$ cat config.mk
export PLATFORM = asap7
export DESIGN_NAME = disp_source_arbiter
export DESIGN_NICKNAME = d
export VERILOG_FILES = /design/src/rtl/disp_source_arbiter.sv
export SDC_FILE = /design/constraint.sdc
export NUM_CORES = 1
export LEC_CHECK = 0
export BUFFER_PORTS_ARGS = -buffer_cell BUFx2_ASAP7_75t_R
export CORE_MARGIN = 3
export CORE_UTILIZATION = 50
export CORNER = TC
export DETAILED_ROUTE_END_ITERATION = 16
export HOLD_SLACK_MARGIN = 15.0
export MAX_ROUTING_LAYER = M5
export PLACE_DENSITY = 0.71
export SLEW_MARGIN = 15
export SYNTH_ARGS = -nofsm -noshare
export SYNTH_HDL_FRONTEND = slang
export SYNTH_SLANG_ARGS = --single-unit
$ cat constraint.sdc
# times in ps, capacitances in fF
create_clock -name clk -period 790 [get_ports clk]
set_input_delay 79 -clock clk [delete_from_list [all_inputs] [get_ports clk]]
set_output_delay 79 -clock clk [all_outputs]
set_load 5 [all_outputs]
$ cat src/rtl/disp_source_arbiter.sv
// Chooses whether the 7-seg display shows the temperature stream or the setpoint editor.
// A setpoint change takes over the display for a hold window, and an alarm blinks the temperature.
module disp_source_arbiter #(
    parameter int DATA_W       = 16,
    parameter int HOLD_CYCLES  = 150_000_000,
    parameter int BLINK_CYCLES = 25_000_000
) (
    input  logic              clk,
    input  logic              reset,
    input  logic              temp_valid,
    input  logic [DATA_W-1:0] temp_data,
    output logic              temp_ready,
    input  logic              set_valid,
    input  logic [DATA_W-1:0] set_data,
    output logic              set_ready,
    input  logic              alarm,
    output logic [DATA_W-1:0] disp_data,
    output logic              disp_blank,
    output logic [1:0]        disp_src
);

    localparam int HOLD_W  = (HOLD_CYCLES > 1) ? $clog2(HOLD_CYCLES) : 1;
    localparam int BLINK_W = (BLINK_CYCLES > 1) ? $clog2(BLINK_CYCLES) : 1;
    localparam logic [HOLD_W-1:0]  HOLD_LOAD  = HOLD_W'(HOLD_CYCLES - 1);
    localparam logic [BLINK_W-1:0] BLINK_LAST = BLINK_W'(BLINK_CYCLES - 1);

    localparam logic [1:0] SRC_NONE = 2'b00;
    localparam logic [1:0] SRC_TEMP = 2'b01;
    localparam logic [1:0] SRC_SETP = 2'b10;

    typedef enum logic [1:0] {
        IDLE = 2'd0,
        TEMP = 2'd1,
        SETP = 2'd2
    } state_t;

    state_t              state;
    logic [DATA_W-1:0]   shadow;
    logic                seen;
    logic [HOLD_W-1:0]   hold_cnt;
    logic [BLINK_W-1:0]  blink_cnt;

    logic                temp_xfer;
    logic                set_xfer;
    logic [DATA_W-1:0]   shadow_next;
    logic                seen_next;

    // A temperature accepted this cycle must already count when leaving the hold window.
    assign temp_xfer   = temp_valid && temp_ready;
    assign set_xfer    = set_valid && set_ready;
    assign shadow_next = temp_xfer ? temp_data : shadow;
    assign seen_next   = seen || temp_xfer;

    always_ff @(posedge clk) begin
        if (reset) begin
            state      <= IDLE;
            shadow     <= '0;
            seen       <= 1'b0;
            hold_cnt   <= '0;
            blink_cnt  <= '0;
            temp_ready <= 1'b0;
            set_ready  <= 1'b0;
            disp_data  <= '0;
            disp_blank <= 1'b1;
            disp_src   <= SRC_NONE;
        end else begin
            temp_ready <= !temp_xfer;
            set_ready  <= !set_xfer;
            if (temp_xfer) begin
                shadow <= temp_data;
                seen   <= 1'b1;
            end

            case (state)
                IDLE: begin
                    blink_cnt <= '0;
                    if (set_xfer) begin
                        state      <= SETP;
                        hold_cnt   <= HOLD_LOAD;
                        disp_data  <= set_data;
                        disp_blank <= 1'b0;
                        disp_src   <= SRC_SETP;
                    end else if (temp_xfer) begin
                        state      <= TEMP;
                        disp_data  <= temp_data;
                        disp_blank <= 1'b0;
                        disp_src   <= SRC_TEMP;
                    end
                end

                TEMP: begin
                    if (set_xfer) begin
                        state      <= SETP;
                        hold_cnt   <= HOLD_LOAD;
                        blink_cnt  <= '0;
                        disp_data  <= set_data;
                        disp_blank <= 1'b0;
                        disp_src   <= SRC_SETP;
                    end else begin
                        disp_data <= shadow_next;
                        if (!alarm) begin
                            blink_cnt  <= '0;
                            disp_blank <= 1'b0;
                        end else if (blink_cnt == BLINK_LAST) begin
                            blink_cnt  <= '0;
                            disp_blank <= !disp_blank;
                        end else begin
                            blink_cnt <= blink_cnt + 1'b1;
                        end
                    end
                end

                SETP: begin
                    blink_cnt <= '0;
                    // A set transfer on the expiry cycle extends the hold rather than leaving.
                    if (set_xfer) begin
                        hold_cnt  <= HOLD_LOAD;
                        disp_data <= set_data;
                    end else if (hold_cnt == '0) begin
                        disp_data <= shadow_next;
                        if (seen_next) begin
                            state      <= TEMP;
                            disp_blank <= 1'b0;
                            disp_src   <= SRC_TEMP;
                        end else begin
                            state      <= IDLE;
                            disp_blank <= 1'b1;
                            disp_src   <= SRC_NONE;
                        end
                    end else begin
                        hold_cnt <= hold_cnt - 1'b1;
                    end
                end

                default: begin
                    state      <= IDLE;
                    disp_blank <= 1'b1;
                    disp_src   <= SRC_NONE;
                end
            endcase
        end
    end

endmodule

**Word level (Yosys, flattened, before mapping)**

Index checks and enable logic that the tools add are counted.

- Memories: 0
- Output and inout port bits: 21
- Memory bits (writable): 0
- Latch bits: 0
- Word-level logic and storage cells: 70
- Bits in read-only memories: 0
- Flip-flop bits (word level): 91
- Bits of input ports: 37

- Reductions and logical operators: 17
- $lt $le $gt $ge: 0
- Mux-type cells: 31
- Multiply operators: 0
- Shifts and indexed selects: 0
- Bitwise logic cells: 0
- Divide/modulo/power cells: 0
- Eq/ne operators: 11
- Add/subtract/negate cells: 2

Operators with widths:

| kind | count |
|---|---|
| two-way mux 16 bit | 6 |
| two-way mux 28 bit | 3 |
| two-way mux 25 bit | 3 |
| case mux 28 bit (2 select lines) | 1 |
| case mux 25 bit (2 select lines) | 1 |
| case mux 16 bit (3 select lines) | 1 |
| zero test 28 bit | 1 |
| subtractor 28 x 1 -> 28 bit (second input constant) | 1 |
| adder 25 x 1 -> 25 bit (second input constant) | 1 |
| == test 25 bit (second input constant) | 1 |
| two-way mux 2 bit | 5 |
| two-way mux 1 bit | 9 |
| != test 3 bit (second input constant) | 3 |
| AND reduction 4 bit | 2 |
| != test 2 bit (second input constant) | 3 |
| case mux 2 bit (3 select lines) | 1 |
| AND reduction 3 bit | 2 |
| != test 4 bit (second input constant) | 1 |
| nonzero test 2 bit | 2 |
| OR reduction 2 bit | 2 |
| zero test 1 bit | 3 |
| case mux 1 bit (3 select lines) | 1 |
| nonzero test 3 bit | 1 |
| == test 2 x 1 -> 1 bit (second input constant) | 1 |
| 5 further kinds | 6 |

**Depth between registers and ports, before layout**

Gate-level depths: netlist (run 1).

- Word-level depth: 6
- Mapped depth: 8

**Worst setup path after synthesis (run 1)**

No wires, ideal clock.

- Kind: flip-flop to flip-flop
- From: reg blink_cnt[0]
- To: reg blink_cnt[24]
- Data arrival time: 327.3 ps
- Setup slack: 447.7 ps
- Period minus slack after synthesis: 342.3 ps
- Library setup time: 15.0 ps
- Buffers on the path: 1
- Cell stages (with the launch flop): 8
- Path through: DFFHQNx1 OR4x1 OR5x1 BUFx3 OR5x1 OR3x1 XOR2x2 AND2x4

- Longest elaborated chain between the ends: 5

Ends and longest elaborated chain:

| element | RTL line | source |
|---|---|---|
| start, declared | 41 | `logic [BLINK_W-1:0] blink_cnt;` |
| start signal, assigned | 108 | `blink_cnt <= blink_cnt + 1'b1;` |
| adder 25 x 1 -> 25 bit / == test 25 bit (equally long branches) | 108, 104 |  |
| two-way mux 25 bit * | 104 | `end else if (blink_cnt == BLINK_LAST) begin` |
| two-way mux 25 bit * | 101 | `if (!alarm) begin` |
| two-way mux 25 bit * | 92 | `if (set_xfer) begin` |
| case mux 25 bit (2 select lines) * | 74 | `case (state)` |

Mark *: on every way between the ends. The rest lies on a longest branch, timed or not.
A chain may end at the register's enable or synchronous reset.

**Worst setup path after layout (run 1)**

- From: reg state[1]
- To: reg blink_cnt[24]

- Longest elaborated chain between the ends: 3

Ends and longest elaborated chain:

| element | RTL line | source |
|---|---|---|
| start, declared | 37 | `state_t state;` |
| start signal, assigned | 56 | `state <= IDLE;` |
| start signal, assigned | 78 | `state <= SETP;` |
| start signal, assigned | 84 | `state <= TEMP;` |
| == test 2 bit / zero test 2 bit (equally long branches) | 74 |  |
| OR reduction 2 bit (no source line) | -- |  |
| case mux 25 bit (2 select lines) / nonzero test 2 bit (equally long branches) | -- |  |

Parallel ways exist; a longest one is shown, timed or not.

==> reports/summary.txt, run 1 <==
Most used DFF post-synth -> DFFHQNx1
Wirelength per Cell -> 2.032 um
Largest fanout on the critical path -> 11
PnR worst setup slack -> 396.1 ps
Insertion delay to the later sink of the worst-skew pair -> 66 ps
Max VDD drop -> 0.001549 V
Clock slew at reported path FFs -> 28 ps
PostCTS Resize Cnt -> 0
M2 Routed Length -> 584 um
Drt via density -> 7.184
Status -> complete, no violations
Remaining global-route overflow -> 0
Hold_buf cts -> 0
Max Fclk -> 2539 MHz
WP data arrival -> 448 ps
Syn_area_per_cell -> 0.1285 um^2
Fillers -> 681
Die height -> 17.74 um
CTS H-Tree Depth -> 3
Die ar. -> 314.6 um^2
Detailed Routing Iterations Pass 1 -> 4
Least-Margin Pin Slew -> 220.8 ps
Slew margin rel. -> 31.00%
Unrepaired setup endpoints after global routing -> false
Cell Pwr Density -> 4653 nW/um^2
R2r setup slk -> 396 ps
Die X -> 17.74 um
Final wirelength -> 1349 um
Core area -> 132.3 um^2
Ports -> 58
Routed wl M3 -> 574 um
Clock power frac -> 31.2%
Row Count -> 42
First-pass GRT wire length -> 2158 um
Pleak -> 64.36 nW
CTS tree -> done
CTS Sinks -> 91
Logic pwr share -> 24.0%
Psw -> 103.8 uW
Crit path required time -> 844 ps
GP Congestion -> 0.5785
Fin crit period -> 393.9 ps
Setup WS pre-CTS -> 378.2 ps
Root Buffer -> BUFx4
Setup CP Type -> reg -> reg
Final Skew -> 4.513 ps
Worst Hold Class -> in -> reg
Internal power -> 249.9 uW
Iter 0 DRT Violations -> 138
Sw Ratio -> 29.34%
Synth Register Bits -> 91
Max-cap violations -> 0
Post-synthesis cell count -> 536
Final Cycle Share -> 49.86%
Synthesis-to-layout area growth -> 10.35%
Ant diodes -> 0
Vias -> 4,770
Distinct cells, synth -> 30
Setup TNS -> 0 ps
Layout Nets -> 612
Initial Utilization -> 52.08%
Overall Global Routing Usage -> 6.669%
# Post-CTS Setup Buffers -> 0
Final setup viols -> 0
Sequential share of power -> 44.8%
M4 WL post-DR -> 114 um
Post-route DRC -> 0
Pin count of the biggest net entering global routing -> 50
Async set-or-reset flop fraction in the synthesized netlist -> 0%
CP Launch Type -> flip-flop
Area of the mapped netlist -> 68.89 um^2
Vias in the first global route -> 4,276
Hpwl dp -> 941.8 um
Antenna Nets Post-Route -> 0
Final slew viol count -> 0
Inserted Clock Buffers -> 9
CP endpoint kind -> flip-flop
Synth Warn # -> 1
Share of cells above drive strength 1 -> 32.59%
Hold violation total from the final report -> 0
Net Count, Synth -> 573
Total power -> 353.8 uW
I/O Buffers -> 57
Register area share after synthesis -> 38.52%
Buffer depth of the longest clock path -> 2
Highest routing layer actually used -> M5
-- critical path, cell delays in order, from the launching register on --
cell and delay [ps]:
DFFHQNx1 93, NOR2x1 47, OR5x1 78, OR5x1 67
OR3x1 39, XOR2x2 37, AND2x4 18
-- cell type report --
type	count	area [um^2]	area share, %
clock buffer	14	2.406	3.165
clock inverter	2	0.1750	0.2301
inverter	40	1.750	2.301
multi-input combinational	371	38.00	49.98
sequential	91	26.54	34.91
tap	84	2.449	3.222
timing repair buffer	62	4.709	6.195
-- layer usage --
layer  vias to the layer above  GRT usage [%]
M4                          48          1.615
M2                        2519          12.41
M3                         233          8.692
M7                           -              -
M6                           0              -
M1                        1970              -
M5                           0          2.421
-- cell families (layout without fill, tap and decap cells) --
| logic type | Yosys count | count (layout) | share of synthesized area [%] |
|---|---|---|---|
| flip-flops | 91 | 91 | 38.52 |
| AND/OR/NAND/NOR | 237 | 237 | 32.42 |
| XOR/XNOR | 13 | 13 | 3.026 |
| AO/OA/AOI/OAI | 121 | 121 | 19.70 |
| buffers and inverters | 74 | 118 | 6.328 |
-- per-stage QoR --
stage               cell area [um^2]  hold slack (ps)  cells  util, %
floorplan                      68.89            60.14    536        -
global placement               73.15            61.53    646    55.30
detailed placement             73.15            61.43    646    55.30
finish                         76.02            43.86    664    57.47
CTS                            75.73            41.17    662    57.25
global route                   76.02            38.61    664    57.47
-- synthesized netlist by cell type, types with 3 or more instances --
cell type	count	area share [%]
AND2x2	22	2.8
AND3x1	23	2.9
AND4x1	14	2.1
AND5x1	5	0.85
AO21x1	25	3.2
AOI211x1	3	0.76
AOI21x1	18	3.0
BUFx2	29	3.1
BUFx3	3	0.38
DFFHQNx1	91	39
INVx1	40	2.5
NAND2x1	74	9.4
NOR2x1	19	2.4
OA211x2	49	8.3
OA21x2	11	1.6
OAI21x1	12	2.0
OR2x2	10	1.3
OR3x1	31	3.9
OR4x1	25	3.7
OR5x1	7	1.2
XNOR2x2	4	0.93
XOR2x2	9	2.1
-- power groups by stage --
stage / Clock, mW / Combinational (mW) / Sequential, mW
2_1_floorplan: 0 / 0.0729 / 0.162
3_3_place_gp: 0 / 0.0833 / 0.164
4_1_cts: 0.112 / 0.0843 / 0.159
5_1_grt: 0.116 / 0.0893 / 0.159
3_5_place_dp: 0 / 0.0840 / 0.164
6_report: 0.111 / 0.0847 / 0.158
-- state kept, by name, indices dropped and copies added, names as in the netlist --
register	count
shadow	16
hold_cnt	28
seen	1
state	2
disp_blank	1
disp_data	16
blink_cnt	25
set_ready	1
temp_ready	1
-- cells in the final DEF (no fill, tap or decap) --
| cell | Yosys | routed |
|---|---|---|
| DFFHQNx1 | 91 | 91 |
| BUFx4 | 0 | 9 |
| BUFx2 | 29 | 57 |
| AO21x1 | 25 | 25 |
| AND2x4 | 1 | 1 |
| AND4x1 | 14 | 14 |
| OR4x1 | 25 | 25 |
| INVx1 | 40 | 40 |
| OR3x1 | 31 | 31 |
| BUFx10 | 0 | 3 |
| NAND2x1 | 74 | 74 |
| BUFx24 | 0 | 2 |
| INVx5 | 0 | 1 |
| OA211x2 | 49 | 49 |
| OAI21x1 | 12 | 12 |
| NAND3x1 | 2 | 2 |
| BUFx3 | 3 | 3 |
| AO221x1 | 2 | 2 |
| AND5x2 | 2 | 2 |
| OR2x2 | 10 | 10 |
| AOI21x1 | 18 | 18 |
| BUFx6f | 0 | 2 |
| NOR2x1 | 19 | 19 |
| NOR2x2 | 1 | 1 |
| OA21x2 | 11 | 11 |
| AND3x1 | 23 | 23 |
| INVx3 | 0 | 1 |
| AOI211x1 | 3 | 3 |
| AND2x2 | 22 | 22 |
| AND5x1 | 5 | 5 |
| XNOR2x2 | 4 | 4 |
| AO211x2 | 1 | 1 |
| OR5x1 | 7 | 7 |
| AND3x2 | 1 | 1 |
| XOR2x2 | 9 | 9 |
-- path summary, 6_finish.rpt --
| check | end | from | cells past startpoint |
|---|---|---|---|
| min | shadow[2] | temp_data[2] | 2 |
| max reg2reg | blink_cnt[24] | state[1] | 6 |
| max | blink_cnt[24] | state[1] | 6 |
| min reg2reg | disp_data[4] | disp_data[4] | 2 |
No activity file was read; power rests on OpenSTA's default activity.
==> inputs of run 2 (changes only) <==
==> constraint.sdc (replaced) <==
# times in ps, capacitances in fF
create_clock -name clk -period 400 [get_ports clk]
set_input_delay 40 -clock clk [delete_from_list [all_inputs] [get_ports clk]]
set_output_delay 40 -clock clk [all_outputs]
set_load 5 [all_outputs]
==> reports/summary.txt, run 2 (synthesized netlist as in run 1, its figures left out) <==
Placed cells -> 656 (was 646)
Fin util -> 59.17% (was 57.47%)
Crit-path slowest cell -> OR5x1 (was DFFHQNx1)
Most frequent cells in the layout -> 91 x DFFHQNx1, 89 x BUFx2, 74 x NAND2x1 (was 91 x DFFHQNx1, 74 x NAND2x1, 57 x BUFx2)
PnR worst setup slack -> 36.66 ps (was 396.1 ps)
Fin crit period -> 363.3 ps (was 393.9 ps)
Synthesis-to-layout area growth -> 13.61% (was 10.35%)
Setup WS pre-CTS -> 42.43 ps (was 378.2 ps)
Final hold slack -> 19.53 ps (was 43.86 ps)
Max Fclk -> 2752 MHz (was 2539 MHz)
Vias -> 4,957 (was 4,770)
Iter 0 DRT Violations -> 225 (was 138)
Slew margin rel. -> 62.84% (was 31.00%)
Initial Utilization -> 52.08% (unchanged)
Final Cycle Share -> 90.84% (was 49.86%)
Die ar. -> 314.6 um^2 (unchanged)
Commonest non-fill, non-tap cell in the layout -> DFFHQNx1 (unchanged)
Ant diodes -> 0 (unchanged)
Final setup viols -> 0 (unchanged)
Row Count -> 42 (unchanged)
Worst Hold Class -> in -> reg (unchanged)
CP endpoint kind -> flip-flop (unchanged)
Pleak -> 66.28 nW (was 64.36 nW)
Die X -> 17.74 um (unchanged)
Least-Margin Pin Slew -> 118.9 ps (was 220.8 ps)
Final wirelength -> 1393 um (was 1349 um)
Crit path buf inv count -> 0 (unchanged)
Final Skew -> 4.605 ps (was 4.513 ps)
Crit path required time -> 454 ps (was 844 ps)
Drt via density -> 7.041 (was 7.184)
Hold violation total from the final report -> 0 (unchanged)
GP Congestion -> 0.5810 (was 0.5785)
Share of cells above drive strength 1 -> 36.94% (was 32.59%)
Ports -> 58 (unchanged)
Largest register FFs -> 28 (unchanged)
Unrepaired setup endpoints after global routing -> false (unchanged)
Largest regs -> hold_cnt (28), blink_cnt (25) (unchanged)
Largest fanout on the critical path -> 8 (was 11)
CTS Sinks -> 91 (unchanged)
Max-cap violations -> 0 (unchanged)
Worst path most repeated cell -> OR5x1 (unchanged)
Insertion delay to the later sink of the worst-skew pair -> 66 ps (about the same)
Detailed Routing Iterations Pass 1 -> 4 (unchanged)
CP Launch Type -> flip-flop (unchanged)
Buffer depth of the longest clock path -> 2 (unchanged)
Crit path cell chain -> OR4x1, OR5x1, OR5x1, OR3x1, XOR2x2, AND2x4 (was NOR2x1, OR5x1, OR5x1, OR3x1, XOR2x2, AND2x4)
First-pass GRT wire length -> 2230 um (was 2158 um)
Layout Nets -> 652 (was 612)
Hpwl dp -> 980.7 um (was 941.8 um)
CTS H-Tree Depth -> 3 (unchanged)
Overall Global Routing Usage -> 6.884% (was 6.669%)
Vias in the first global route -> 4,481 (was 4,276)
Antenna Nets Post-Route -> 0 (unchanged)
Root Buffer -> BUFx4 (unchanged)
WP data arrival -> 418 ps (was 448 ps)
Setup CP Type -> reg -> reg (unchanged)
Core area -> 132.3 um^2 (unchanged)
Pin count of the biggest net entering global routing -> 35 (was 50)
Max VDD drop -> 0.002823 V (was 0.001549 V)
Post-route DRC -> 0 (unchanged)
Non-Filler Instances -> 704 (was 664)
Die height -> 17.74 um (unchanged)
CP max stage delay -> 73 ps (was 93 ps)
CTS tree -> done (unchanged)
Wirelength per Cell -> 1.979 um (was 2.032 um)
Largest register by flop count -> hold_cnt (unchanged)
Status -> complete, no violations (unchanged)
Inserted Clock Buffers -> 9 (unchanged)
PostCTS Resize Cnt -> 0 (unchanged)
Setup TNS -> 0 ps (unchanged)
Remaining global-route overflow -> 0 (unchanged)
I/O Buffers -> 57 (unchanged)
Cell Pwr Density -> 8436 nW/um^2 (was 4653 nW/um^2)
Top Family by Delay on Critical Path -> simple AND/OR/NAND/NOR gates (unchanged)
Clock slew at reported path FFs -> 27 ps (was 28 ps)
Final slew viol count -> 0 (unchanged)
run 2: area by class of cell:
cell class	instances	area, um^2
Inverter	40	1.750
Fill cell	717	54.00
Clock inverter	2	0.1458
Tap cell	84	2.449
Multi-Input combinational cell	371	38.00
Timing Repair Buffer	102	7.625
Sequential cell	91	26.54
Clock buffer	14	1.764
run 2: metal layers:
metal / global-route usage [%] / routed length [um] / up-vias
M4: 1.713 / 98 / 41
M3: 9.467 / 619 / 212
M6: - / 0 / 0
M1: - / - / 2050
M5: 1.907 / 68 / 0
M2: 12.71 / 606 / 2654
M7: - / 0 / -
run 2: worst reg2reg max path, stage delays in order (launching register included):
cell and delay, ps:
DFFHQNx1 69, OR4x1 48, OR5x1 74, OR5x1 68, OR3x1 40, XOR2x2 37, AND2x4 18
run 2: power breakdown:
group	leakage (nW)	switching, mW	total [mW]	internal, mW
Sequential	20.3	0.0146	0.311	0.296
Clock	2.42	0.0899	0.173	0.0829
Combinational	43.6	0.0978	0.177	0.0788
run 2: path summary, 6_finish.rpt:
check	endpoint	slack, ps	start	depth (start not counted)
setup / recovery	blink_cnt[24]	37	blink_cnt[0]	6
hold / removal	hold_cnt[11]	20	reset	2
setup reg to reg	blink_cnt[24]	37	blink_cnt[0]	6
hold reg to reg	disp_data[2]	61	disp_data[2]	2
run 2: what timing repair did:
action / CTS / global route
endpoints found under the setup margin: 0 / 0
endpoints found under the hold margin: 32 / 0
hold buffers: 32 / 0
setup buffers: 0 / 0
run 2: per-stage QoR:
| step | total power [mW] | area, um^2 |
|---|---|---|
| 6_report | 0.6603 | 78.27 |
| 5_1_grt | 0.6824 | 78.27 |
| 4_1_cts | 0.6652 | 78.27 |
| 3_5_place_dp | 0.4942 | 74.02 |
| 3_3_place_gp | 0.4923 | 74.02 |
| 2_1_floorplan | 0.4643 | 68.89 |
==> inputs of run 3 (changes only) <==
--- a/config.mk
+++ b/config.mk
@@ -7,12 +7,12 @@
 export LEC_CHECK = 0
 export BUFFER_PORTS_ARGS = -buffer_cell BUFx2_ASAP7_75t_R
 export CORE_MARGIN = 3
-export CORE_UTILIZATION = 50
+export CORE_UTILIZATION = 59
 export CORNER = TC
 export DETAILED_ROUTE_END_ITERATION = 16
 export HOLD_SLACK_MARGIN = 15.0
 export MAX_ROUTING_LAYER = M5
-export PLACE_DENSITY = 0.71
+export PLACE_DENSITY = 0.82
 export SLEW_MARGIN = 15
 export SYNTH_ARGS = -nofsm -noshare
 export SYNTH_HDL_FRONTEND = slang
==> reports/summary.txt, run 3 (synthesized netlist as in run 1, its figures left out) <==
Status -> complete, no violations (unchanged)
Wirelength per Cell -> 2.023 um (was 1.979 um)
Pin count of the biggest net entering global routing -> 35 (unchanged)
Core area -> 113.2 um^2 (was 132.3 um^2)
Hold_sp -> reset (unchanged)
Worst Hold Class -> in -> reg (unchanged)
GP Congestion -> 0.6063 (was 0.5810)
Clock slew at reported path FFs -> 27 ps (about the same)
CP Launch Type -> flip-flop (unchanged)
CP endpoint kind -> flip-flop (unchanged)
Fin crit period -> 363.7 ps (was 363.3 ps)
Final Cycle Share -> 90.93% (was 90.84%)
Inserted Clock Buffers -> 9 (unchanged)
Iter 0 DRT Violations -> 212 (was 225)
Row Count -> 39 (was 42)
Detailed Routing Iterations Pass 1 -> 4 (unchanged)
Footprint of the multi-input gates -> 38.00 um^2 (unchanged)
M2 Routed Length -> 603 um (was 606 um)
Final setup viols -> 0 (unchanged)
Drt via density -> 7.367 (was 7.041)
R2R Path End -> blink_cnt[24] (unchanged)
Largest fanout on the critical path -> 8 (unchanged)
Synthesis-to-layout area growth -> 13.06% (was 13.61%)
Pleak -> 65.90 nW (was 66.28 nW)
R2r setup slk -> 36 ps (was 37 ps)
Ports -> 58 (unchanged)
I/O Buffers -> 57 (unchanged)
Insertion delay to the later sink of the worst-skew pair -> 65 ps (was 66 ps)
Vias -> 5,135 (was 4,957)
Highest routing layer actually used -> M5 (unchanged)
Share of cells above drive strength 1 -> 36.83% (was 36.94%)
Antenna Nets Post-Route -> 0 (unchanged)
Overall Global Routing Usage -> 7.727% (was 6.884%)
Final hold slack -> 19.93 ps (was 19.53 ps)
CTS tree -> done (unchanged)
Hold violation total from the final report -> 0 (unchanged)
Post-route DRC -> 0 (unchanged)
Buffer depth of the longest clock path -> 2 (unchanged)
PostCTS Resize Cnt -> 0 (unchanged)
CTS Sinks -> 91 (unchanged)
Reg area -> 26.54 um^2 (unchanged)
Min-Delay Path Depth -> 2 (unchanged)
Unrepaired setup endpoints after global routing -> false (unchanged)
Largest regs -> hold_cnt (28), blink_cnt (25) (unchanged)
Hpwl dp -> 1004 um (was 980.7 um)
Max-cap violations -> 0 (unchanged)
Die X -> 16.81 um (was 17.74 um)
Die height -> 16.81 um (was 17.74 um)
Fillers -> 596 (was 717)
Final Skew -> 4.415 ps (was 4.605 ps)
CTS H-Tree Depth -> 3 (unchanged)
Die ar. -> 282.4 um^2 (was 314.6 um^2)
Initial Utilization -> 60.88% (was 52.08%)
Remaining global-route overflow -> 0 (unchanged)
Max VDD drop -> 0.004654 V (was 0.002823 V)
Worst-case reg-to-reg path depth -> 6 (unchanged)
Largest register by flop count -> hold_cnt (unchanged)
Vias in the first global route -> 4,645 (was 4,481)
Final wirelength -> 1410 um (was 1393 um)
First-pass GRT wire length -> 2251 um (was 2230 um)
Commonest non-fill, non-tap cell in the layout -> DFFHQNx1 (unchanged)
Routed wl M3 -> 641 um (was 619 um)
Cell Pwr Density -> 8339 nW/um^2 (was 8436 nW/um^2)
Setup TNS -> 0 ps (unchanged)
Largest register FFs -> 28 (unchanged)
Ant diodes -> 0 (unchanged)
Hold EP -> hold_cnt[9] (was hold_cnt[11])
Final slew viol count -> 0 (unchanged)
Worst r2r src -> blink_cnt[0] (unchanged)
WP data arrival -> 417 ps (was 418 ps)
Layout Nets -> 652 (unchanged)
Least-Margin Pin Slew -> 165.2 ps (was 118.9 ps)
Crit path required time -> 453 ps (was 454 ps)
Max Fclk -> 2750 MHz (was 2752 MHz)
Setup CP Type -> reg -> reg (unchanged)
M4 WL post-DR -> 106 um (was 98 um)
Most frequent cells in the layout -> 91 x DFFHQNx1, 89 x BUFx2, 74 x NAND2x1 (unchanged)
Slew margin rel. -> 48.39% (was 62.84%)
Root Buffer -> BUFx4 (unchanged)
==> run 3: how the worst max path moves through the flow <==
stage / startpoint / end / slack [ps] / cells after the start
finish: blink_cnt[0] / blink_cnt[24] / 36 / 6
detailed placement: blink_cnt[0] / blink_cnt[24] / 38 / 6
global route: blink_cnt[0] / blink_cnt[24] / 28 / 6
CTS: blink_cnt[0] / blink_cnt[24] / 39 / 6
floorplan: blink_cnt[0] / blink_cnt[24] / 58 / 7
global placement: blink_cnt[0] / blink_cnt[24] / 43 / 6
==> run 3: final cells by class <==
type / instances / share of cell area (%)
repair buffers: 102 / 9.790
well taps: 78 / 2.920
multi-input cells: 371 / 48.78
flip-flops and latches: 91 / 34.07
clock buffers: 15 / 2.190
inverters: 40 / 2.246
==> run 3: report_power, final <==
part / switching (mW) / internal [mW] / total (mW)
registers: 0.0157 / 0.296 / 0.312
clock network: 0.0875 / 0.0737 / 0.161
logic: 0.0976 / 0.0787 / 0.176
total: 0.201 / 0.449 / 0.650
==> run 3: through the flow <==
| step | power, mW | instances | worst slack [ps] | cell area, um^2 | utilization, % |
|---|---|---|---|---|---|
| 2_1_floorplan | 0.4643 | 536 | 57.74 | 68.89 | - |
| 3_3_place_gp | 0.4917 | 650 | 43.25 | 73.85 | 65.26 |
| 3_5_place_dp | 0.4942 | 650 | 37.93 | 73.85 | 65.26 |
| 4_1_cts | 0.6514 | 697 | 38.89 | 77.89 | 68.83 |
| 5_1_grt | 0.6681 | 697 | 27.58 | 77.89 | 68.83 |
| 6_report | 0.6495 | 697 | 36.30 | 77.89 | 68.83 |
==> run 3: routing by layer <==
metal	vias up	global-route usage, %
M7	-	-
M2	2763	14.54
M5	0	2.242
M1	2049	-
M4	46	1.352
M6	0	-
M3	277	10.79
==> run 3: critical path, stage by stage, from the launching register on <==
cell and delay (ps):
DFFHQNx1 68, OR4x1 46, OR5x1 74, OR5x1 68
OR3x1 39, XOR2x2 37, AND2x4 18
==> run 3: timing repair <==
item / CTS / global route
setup buffers: 0 / 0
hold endpoints to repair: 32 / 0
hold buffers: 32 / 0
